File: config.mk
export PLATFORM = ihp-sg13g2
export DESIGN_NAME = store_drain_buffer_flat
export DESIGN_NICKNAME = d
export VERILOG_FILES = /design/src/rtl/store_drain_buffer_if.sv /design/src/rtl/store_drain_buffer.sv /design/src/flat_wrapper.sv
export SDC_FILE = /design/constraint.sdc
export NUM_CORES = 2
export LEC_CHECK = 0
export BUFFER_PORTS_ARGS = -buffer_cell sg13g2_buf_2
export CAP_MARGIN = 20
export CORE_MARGIN = 25
export CORE_UTILIZATION = 64
export CTS_CLUSTER_SIZE = 6
export DETAILED_ROUTE_END_ITERATION = 12
export HOLD_SLACK_MARGIN = 0.12
export PLACE_DENSITY_LB_ADDON = 0.12
export SYNTH_ARGS = -nofsm -noshare
export SYNTH_HDL_FRONTEND = slang
export SYNTH_SLANG_ARGS = --single-unit
File: constraint.sdc
create_clock -name clk -period 2.6 [get_ports clk]
set_input_delay 0.26 -clock clk [delete_from_list [all_inputs] [get_ports clk]]
set_output_delay 0.26 -clock clk [all_outputs]
set_load 0.02 [all_outputs]
File: src/rtl/store_drain_buffer_if.sv
// Store / load / memory-port bundle of the committed-store drain buffer.
// The slave modport is the buffer's own view; the master modport is the
// view of whatever surrounds it (pipeline plus data memory).
interface store_drain_buffer_if #(
    parameter int ADDR_WIDTH = 32,
    parameter int DATA_WIDTH = 32
);
    logic                  st_valid;
    logic                  st_ready;
    logic [ADDR_WIDTH-1:0] st_addr;
    logic [DATA_WIDTH-1:0] st_data;

    logic                  ld_req_valid;
    logic                  ld_req_ready;
    logic [ADDR_WIDTH-1:0] ld_addr;
    logic                  ld_resp_valid;
    logic [DATA_WIDTH-1:0] ld_resp_data;
    logic                  ld_resp_fwd;

    logic                  sb_empty;

    logic                  mem_write_en;
    logic [ADDR_WIDTH-1:0] waddr;
    logic [DATA_WIDTH-1:0] wdata;
    logic                  mem_rd_en;
    logic [ADDR_WIDTH-1:0] raddr;
    logic [DATA_WIDTH-1:0] rdata;
    logic                  rdata_valid;

    modport slave (
        input  st_valid, st_addr, st_data, ld_req_valid, ld_addr, rdata, rdata_valid,
        output st_ready, ld_req_ready, ld_resp_valid, ld_resp_data, ld_resp_fwd,
               sb_empty, mem_write_en, waddr, wdata, mem_rd_en, raddr
    );

    modport master (
        output st_valid, st_addr, st_data, ld_req_valid, ld_addr, rdata, rdata_valid,
        input  st_ready, ld_req_ready, ld_resp_valid, ld_resp_data, ld_resp_fwd,
               sb_empty, mem_write_en, waddr, wdata, mem_rd_en, raddr
    );
endinterface

File: src/rtl/store_drain_buffer.sv
// Committed-store FIFO in front of the data-memory port. Stores drain one
// per cycle from the head; loads are forwarded from the youngest matching
// buffered store or, on a miss, read from memory with draining frozen until
// the read data returns so memory cannot change under the outstanding read.
module store_drain_buffer #(
    parameter int DEPTH      = 8,
    parameter int ADDR_WIDTH = 32,
    parameter int DATA_WIDTH = 32
) (
    input  logic clk,
    input  logic rst,
    store_drain_buffer_if.slave bus
);
    localparam int PTR_W = $clog2(DEPTH);
    localparam int CNT_W = PTR_W + 1;
    localparam logic [CNT_W-1:0] DEPTH_C = CNT_W'(DEPTH);

    typedef enum logic [1:0] {
        LD_IDLE  = 2'd0,
        LD_ISSUE = 2'd1,
        LD_WAIT  = 2'd2,
        LD_RESP  = 2'd3
    } ld_state_t;

    logic [ADDR_WIDTH-1:0] addr_mem_r [DEPTH];
    logic [DATA_WIDTH-1:0] data_mem_r [DEPTH];
    logic [PTR_W-1:0]      head_r;
    logic [PTR_W-1:0]      tail_r;
    logic [CNT_W-1:0]      count_r;

    ld_state_t             state_r;
    logic                  ld_req_ready_r;
    logic                  mem_rd_en_r;
    logic [ADDR_WIDTH-1:0] raddr_r;
    logic                  ld_resp_valid_r;
    logic [DATA_WIDTH-1:0] ld_resp_data_r;
    logic                  ld_resp_fwd_r;

    logic                  enq_s;
    logic                  deq_s;
    logic                  drain_ok_s;
    logic                  fwd_hit_s;
    logic [DATA_WIDTH-1:0] fwd_data_s;

    // Handshake and drain qualification; draining pauses while a memory read is in flight.
    always_comb begin
        drain_ok_s = (state_r != LD_ISSUE) && (state_r != LD_WAIT);
        enq_s      = bus.st_valid && (count_r != DEPTH_C);
        deq_s      = (count_r != {CNT_W{1'b0}}) && drain_ok_s;
    end

    // Forwarding search: walk oldest to youngest so the youngest match wins, incoming store last.
    always_comb begin
        logic [PTR_W-1:0] idx_v;
        logic             match_v;
        fwd_hit_s  = 1'b0;
        fwd_data_s = {DATA_WIDTH{1'b0}};
        idx_v      = head_r;
        match_v    = 1'b0;
        for (int i = 0; i < DEPTH; i++) begin
            idx_v      = head_r + PTR_W'(i);
            match_v    = (CNT_W'(i) < count_r) &&
                         (addr_mem_r[idx_v][ADDR_WIDTH-1:2] == bus.ld_addr[ADDR_WIDTH-1:2]);
            fwd_hit_s  = fwd_hit_s | match_v;
            fwd_data_s = match_v ? data_mem_r[idx_v] : fwd_data_s;
        end
        match_v    = enq_s && (bus.st_addr[ADDR_WIDTH-1:2] == bus.ld_addr[ADDR_WIDTH-1:2]);
        fwd_hit_s  = fwd_hit_s | match_v;
        fwd_data_s = match_v ? bus.st_data : fwd_data_s;
    end

    // Entry storage: written at the tail on every accepted store.
    always_ff @(posedge clk) begin
        if (rst && enq_s) begin
            addr_mem_r[tail_r] <= bus.st_addr;
            data_mem_r[tail_r] <= bus.st_data;
        end
    end

    // FIFO pointers and occupancy; a simultaneous push and pop leaves the count unchanged.
    always_ff @(posedge clk) begin
        if (!rst) begin
            head_r  <= {PTR_W{1'b0}};
            tail_r  <= {PTR_W{1'b0}};
            count_r <= {CNT_W{1'b0}};
        end else begin
            if (enq_s) begin
                tail_r <= tail_r + PTR_W'(1);
            end else begin
                tail_r <= tail_r;
            end
            if (deq_s) begin
                head_r <= head_r + PTR_W'(1);
            end else begin
                head_r <= head_r;
            end
            case ({enq_s, deq_s})
                2'b10:   count_r <= count_r + CNT_W'(1);
                2'b01:   count_r <= count_r - CNT_W'(1);
                default: count_r <= count_r;
            endcase
        end
    end

    // Load FSM with registered outputs; pulses are set on entry to ISSUE/RESP and cleared otherwise.
    always_ff @(posedge clk) begin
        if (!rst) begin
            state_r         <= LD_IDLE;
            ld_req_ready_r  <= 1'b1;
            mem_rd_en_r     <= 1'b0;
            raddr_r         <= {ADDR_WIDTH{1'b0}};
            ld_resp_valid_r <= 1'b0;
            ld_resp_data_r  <= {DATA_WIDTH{1'b0}};
            ld_resp_fwd_r   <= 1'b0;
        end else begin
            mem_rd_en_r     <= 1'b0;
            ld_resp_valid_r <= 1'b0;
            ld_resp_data_r  <= {DATA_WIDTH{1'b0}};
            ld_resp_fwd_r   <= 1'b0;
            case (state_r)
                LD_IDLE: begin
                    if (bus.ld_req_valid && fwd_hit_s) begin
                        state_r         <= LD_RESP;
                        ld_req_ready_r  <= 1'b0;
                        ld_resp_valid_r <= 1'b1;
                        ld_resp_data_r  <= fwd_data_s;
                        ld_resp_fwd_r   <= 1'b1;
                    end else if (bus.ld_req_valid) begin
                        state_r        <= LD_ISSUE;
                        ld_req_ready_r <= 1'b0;
                        mem_rd_en_r    <= 1'b1;
                        raddr_r        <= bus.ld_addr;
                    end else begin
                        state_r        <= LD_IDLE;
                        ld_req_ready_r <= 1'b1;
                    end
                end
                LD_ISSUE: begin
                    state_r        <= LD_WAIT;
                    ld_req_ready_r <= 1'b0;
                end
                LD_WAIT: begin
                    ld_req_ready_r <= 1'b0;
                    if (bus.rdata_valid) begin
                        state_r         <= LD_RESP;
                        ld_resp_valid_r <= 1'b1;
                        ld_resp_data_r  <= bus.rdata;
                    end else begin
                        state_r <= LD_WAIT;
                    end
                end
                LD_RESP: begin
                    state_r        <= LD_IDLE;
                    ld_req_ready_r <= 1'b1;
                end
                default: begin
                    state_r        <= LD_IDLE;
                    ld_req_ready_r <= 1'b1;
                end
            endcase
        end
    end

    assign bus.st_ready      = (count_r != DEPTH_C);
    assign bus.sb_empty      = (count_r == {CNT_W{1'b0}});
    assign bus.mem_write_en  = deq_s;
    assign bus.waddr         = addr_mem_r[head_r];
    assign bus.wdata         = data_mem_r[head_r];
    assign bus.mem_rd_en     = mem_rd_en_r;
    assign bus.raddr         = raddr_r;
    assign bus.ld_req_ready  = ld_req_ready_r;
    assign bus.ld_resp_valid = ld_resp_valid_r;
    assign bus.ld_resp_data  = ld_resp_data_r;
    assign bus.ld_resp_fwd   = ld_resp_fwd_r;
endmodule

File: src/flat_wrapper.sv
// flat-port wrapper written by rule: the top's interface ports become plain ports
module store_drain_buffer_flat 
#(
    parameter int DEPTH      = 8,
    parameter int ADDR_WIDTH = 32,
    parameter int DATA_WIDTH = 32
)
  (clk, rst, bus_st_valid, bus_st_addr, bus_st_data, bus_ld_req_valid, bus_ld_addr, bus_rdata, bus_rdata_valid, bus_st_ready, bus_ld_req_ready, bus_ld_resp_valid, bus_ld_resp_data, bus_ld_resp_fwd, bus_sb_empty, bus_mem_write_en, bus_waddr, bus_wdata, bus_mem_rd_en, bus_raddr);
  store_drain_buffer_if #(.ADDR_WIDTH(ADDR_WIDTH), .DATA_WIDTH(DATA_WIDTH)) bus_i ();
  input  logic clk;
  input  logic rst;
  input wire logic [$bits(bus_i.st_valid)-1:0] bus_st_valid;
  input wire logic [$bits(bus_i.st_addr)-1:0] bus_st_addr;
  input wire logic [$bits(bus_i.st_data)-1:0] bus_st_data;
  input wire logic [$bits(bus_i.ld_req_valid)-1:0] bus_ld_req_valid;
  input wire logic [$bits(bus_i.ld_addr)-1:0] bus_ld_addr;
  input wire logic [$bits(bus_i.rdata)-1:0] bus_rdata;
  input wire logic [$bits(bus_i.rdata_valid)-1:0] bus_rdata_valid;
  output wire logic [$bits(bus_i.st_ready)-1:0] bus_st_ready;
  output wire logic [$bits(bus_i.ld_req_ready)-1:0] bus_ld_req_ready;
  output wire logic [$bits(bus_i.ld_resp_valid)-1:0] bus_ld_resp_valid;
  output wire logic [$bits(bus_i.ld_resp_data)-1:0] bus_ld_resp_data;
  output wire logic [$bits(bus_i.ld_resp_fwd)-1:0] bus_ld_resp_fwd;
  output wire logic [$bits(bus_i.sb_empty)-1:0] bus_sb_empty;
  output wire logic [$bits(bus_i.mem_write_en)-1:0] bus_mem_write_en;
  output wire logic [$bits(bus_i.waddr)-1:0] bus_waddr;
  output wire logic [$bits(bus_i.wdata)-1:0] bus_wdata;
  output wire logic [$bits(bus_i.mem_rd_en)-1:0] bus_mem_rd_en;
  output wire logic [$bits(bus_i.raddr)-1:0] bus_raddr;
  assign bus_i.st_valid = bus_st_valid;
  assign bus_i.st_addr = bus_st_addr;
  assign bus_i.st_data = bus_st_data;
  assign bus_i.ld_req_valid = bus_ld_req_valid;
  assign bus_i.ld_addr = bus_ld_addr;
  assign bus_i.rdata = bus_rdata;
  assign bus_i.rdata_valid = bus_rdata_valid;
  assign bus_st_ready = bus_i.st_ready;
  assign bus_ld_req_ready = bus_i.ld_req_ready;
  assign bus_ld_resp_valid = bus_i.ld_resp_valid;
  assign bus_ld_resp_data = bus_i.ld_resp_data;
  assign bus_ld_resp_fwd = bus_i.ld_resp_fwd;
  assign bus_sb_empty = bus_i.sb_empty;
  assign bus_mem_write_en = bus_i.mem_write_en;
  assign bus_waddr = bus_i.waddr;
  assign bus_wdata = bus_i.wdata;
  assign bus_mem_rd_en = bus_i.mem_rd_en;
  assign bus_raddr = bus_i.raddr;
  store_drain_buffer #(.DEPTH(DEPTH), .ADDR_WIDTH(ADDR_WIDTH), .DATA_WIDTH(DATA_WIDTH)) u_core (.clk(clk), .rst(rst), .bus(bus_i));
endmodule
==> impl_metrics.json <==
{
  "outcome": "finished with violations",
  "violations": "fanout limit, setup timing",
  "antenna_cells": 0,
  "antenna_found_initial": 1,
  "metal3WireLength_um": 114000,
  "final_cell_mix": "mux2_1, buf_1, tiehi",
  "yosysWarnings": 1,
  "grt_max_degree": 17,
  "n_tap_cell": 0,
  "period_share_pct": 112.1,
  "finalHoldViolations": 0,
  "final_common_cell": "mux2_1",
  "leakagePower_uw": 3.025,
  "critical-path-top-delay-family": "compound AO/OA/AOI/OAI gates",
  "ir_worst_vdd_mv": 12.60,
  "power_density_nw_per_um2": 389.0,
  "clock_path_buffers": 3,
  "dp_hpwl_um": 219000,
  "worstSkewPairLatency_ns": 0.39,
  "crit_end": "u_core.bus.ld_resp_data[29]",
  "reg2regPathDepth": 18,
  "nNetsFinal": 6784,
  "num_rows": 102,
  "track_usage_pct": 18.11,
  "die_w_um": 437.1,
  "area_delta_synth_final_pct": 21.13,
  "drc": 0,
  "clockRootBuffer": "buf_16",
  "ant_nets": 0,
  "critPathMaxStageDelay_ns": 0.32,
  "timing.hold.ws_ns": 0.2770,
  "worstSetupStartpointType": "flop",
  "dieArea_um2": 191100,
  "cp_common_cell": "buf_8",
  "total_power_uw": 45190,
  "die_h_um": 437.1,
  "wire_per_inst_um": 41.58,
  "setup_viol": 66,
  "cts_tree": "built",
  "io-pin-count": 268,
  "ys_ff_latch": 595,
  "clk_pin_slew_ns": 0.03,
  "synth_cell_types": 39,
  "max_freq_mhz": 343.0,
  "finalMaxSlewViolations": 0,
  "cts_sinks": 595,
  "grt_pass1_wl_um": 390000,
  "period_needed_ns": 2.915,
  "worstSetupPathType": "flop to flop",
  "required_ns": 2.84,
  "drt-vias-per-instance": 7.175,
  "reg2reg_slack_ns": -0.32,
  "drt-total-wl_um": 277100,
  "placed_area_um2": 107200,
  "worstReg2RegEnd": "u_core.bus.ld_resp_data[29]",
  "ys_seq_area_share_pct": 30.40,
  "io_buffers": 267,
  "timing.critical_path.from": "u_core.head_r[1]",
  "wl_metal4_um": 34190,
  "vias": 47810,
  "cp_slowest_cell": "nand4_1",
  "drv_cap": 0,
  "place.gp.congestion": 0.7691,
  "r2r_start": "u_core.head_r[1]",
  "h-tree-depth": 4,
  "grt_remaining_overflow": 0,
  "worst_pin_slew_ns": 0.5607,
  "dp_slack_ns": -0.4783,
  "skew_ns": 0.04958,
  "slew-limit-headroom_pct": 77.64,
  "hold_path_class": "input port to flop",
  "crit_path_end_kind": "flop",
  "drv_fanout": 1,
  "num-fill-cells": 5724,
  "arrival_ns": 3.16,
  "final_cell_area_um2": 116200,
  "core_um2": 149000,
  "worstPathCellList": "buf_8, buf_1, buf_2, buf_8, buf_1, o21ai_1, a21oi_1, a21oi_1, a22oi_1, nor4_2, nand4_1, buf_8, buf_4, buf_8, mux2_1, a22oi_1, a21oi_2, o21ai_1",
  "initial_core_util_pct": 64.37,
  "drive_above_1_share_pct": 13.91,
  "syn_inst": 5062,
  "drt-metal2-wl_um": 125800,
  "syn_avg_cell_area_um2": 18.94,
  "dr.pass1.iters": 5,
  "rsz0062_at_grt": "true",
  "drt-initial-drc-count": 4895,
  "cts_buffers": 117,
  "critPathMaxFanout": 8,
  "path_buf_inv": 8,
  "cp.depth": 18,
  "worst_slack_ns": -0.3151,
  "netlist_area_um2": 95900,
  "first_global_vias": 46140
}
[where the power goes]
group,switching [uW],internal [uW],total [uW]
logic,8740,10500,19200
registers,1250,14200,15500
clock network,3320,7180,10500
[final cells by class]
type                    count  area, um^2  area share (%)
flip-flops and latches    595       29150           25.10
multi-input cells        3629       58760           50.58
clock inverters             2       16.33         0.01406
repair buffers           1658       17760           15.29
clock buffers             129        5851           5.037
inverters                  55       304.8          0.2624
tie cells                 595        4318           3.717
[metrics by stage]
step	cells	TNS, ns	util, %
floorplan	5656	0	-
global placement	6369	-13.93	71.93
detailed placement	6370	-24.60	71.93
CTS	6604	-5.913	77.38
global route	6663	-21.65	77.97
finish	6663	-13.64	77.97
[repair_timing]
action                     4_1_cts  5_1_grt
setup buffers                   40       28
setup endpoints to repair       73       89
hold endpoints to repair        71      124
gates resized for setup        112       27
pin swaps                       77       50
hold buffers                    63       32
[worst min-delay path by stage]
| stage | from | to | slack [ns] | cells past startpoint |
|---|---|---|---|---|
| after floorplan | u_core.addr_mem_r[4][1] | u_core.addr_mem_r[4][1] | 0.30 | 1 |
| after global placement | u_core.addr_mem_r[7][0] | u_core.addr_mem_r[7][0] | 0.31 | 1 |
| after detailed placement | u_core.addr_mem_r[6][0] | u_core.addr_mem_r[6][0] | 0.31 | 1 |
| after CTS | bus_ld_addr[1] | u_core.bus.raddr[1] | 0.12 | 3 |
| after global routing | bus_st_addr[21] | u_core.addr_mem_r[2][21] | 0.13 | 3 |
| final | bus_ld_addr[30] | u_core.bus.raddr[30] | 0.28 | 3 |
[per-layer routing]
layer	share of wire (%)	vias to the layer above	track usage, %
Metal1	-	21840	-
Metal2	45	22430	42.56
Metal3	41	3208	27.08
Metal4	12	330	4.320
Metal5	1.1	-	0.3339
[cell usage after synthesis]
master	instances	area (um^2)
a21o_1	15	190.5
a21oi_1	139	1261
a221oi_1	30	435.5
a22oi_1	100	1085
and2_1	154	1397
and3_1	13	165.1
and3_2	1	12.70
and4_1	17	246.8
buf_1	550	3992
buf_16	11	499.0
buf_2	85	771.1
buf_4	52	754.8
buf_8	84	1981
dfrbpq_1	595	29150
inv_1	54	293.9
inv_4	1	10.89
mux2_1	1482	26890
mux4_1	354	13490
nand2_1	177	1285
nand2_2	1	10.89
nand2b_1	147	1334
nand3_1	111	1007
nand3b_1	20	254.0
nand4_1	97	1056
nor2_1	182	1321
nor2_2	1	10.89
nor2b_1	23	208.7
nor2b_2	1	12.70
nor3_1	69	626.0
nor3_2	1	16.33
nor4_1	79	860.0
nor4_2	3	65.32
o21ai_1	125	1134
or2_1	13	117.9
or3_1	17	215.9
or4_1	12	174.2
tiehi	1	7.258
xnor2_1	226	3280
xor2_1	19	275.8
[registers in the layout, summed over array words and instances, names as in the netlist, 2 cells and up, named ones only]
signal	flops
u_core.count_r	4
u_core.bus.raddr	32
u_core.head_r	3
u_core.bus.ld_resp_data	32
u_core.state_r	2
u_core.data_mem_r	256
u_core.addr_mem_r	256
u_core.tail_r	3
[cells by family (layout without fill, tap and decap cells)]
kind of cell | after synthesis | count (layout) | synth area share (%)
simple gates | 1139 | 1139 | 10.84
compound gates | 409 | 409 | 4.282
xor+xnor | 245 | 245 | 3.708
buf+inv | 837 | 1844 | 8.658
mux | 1836 | 1836 | 42.11
flops | 595 | 595 | 30.40
other cells | 1 | 595 | 0.007568
[tightest hold or removal path, stage by stage]
cell	delay, ns
buf_2	0.12
mux2_1	0.13
and2_1	0.07
Power figures use the tool's default switching activity.
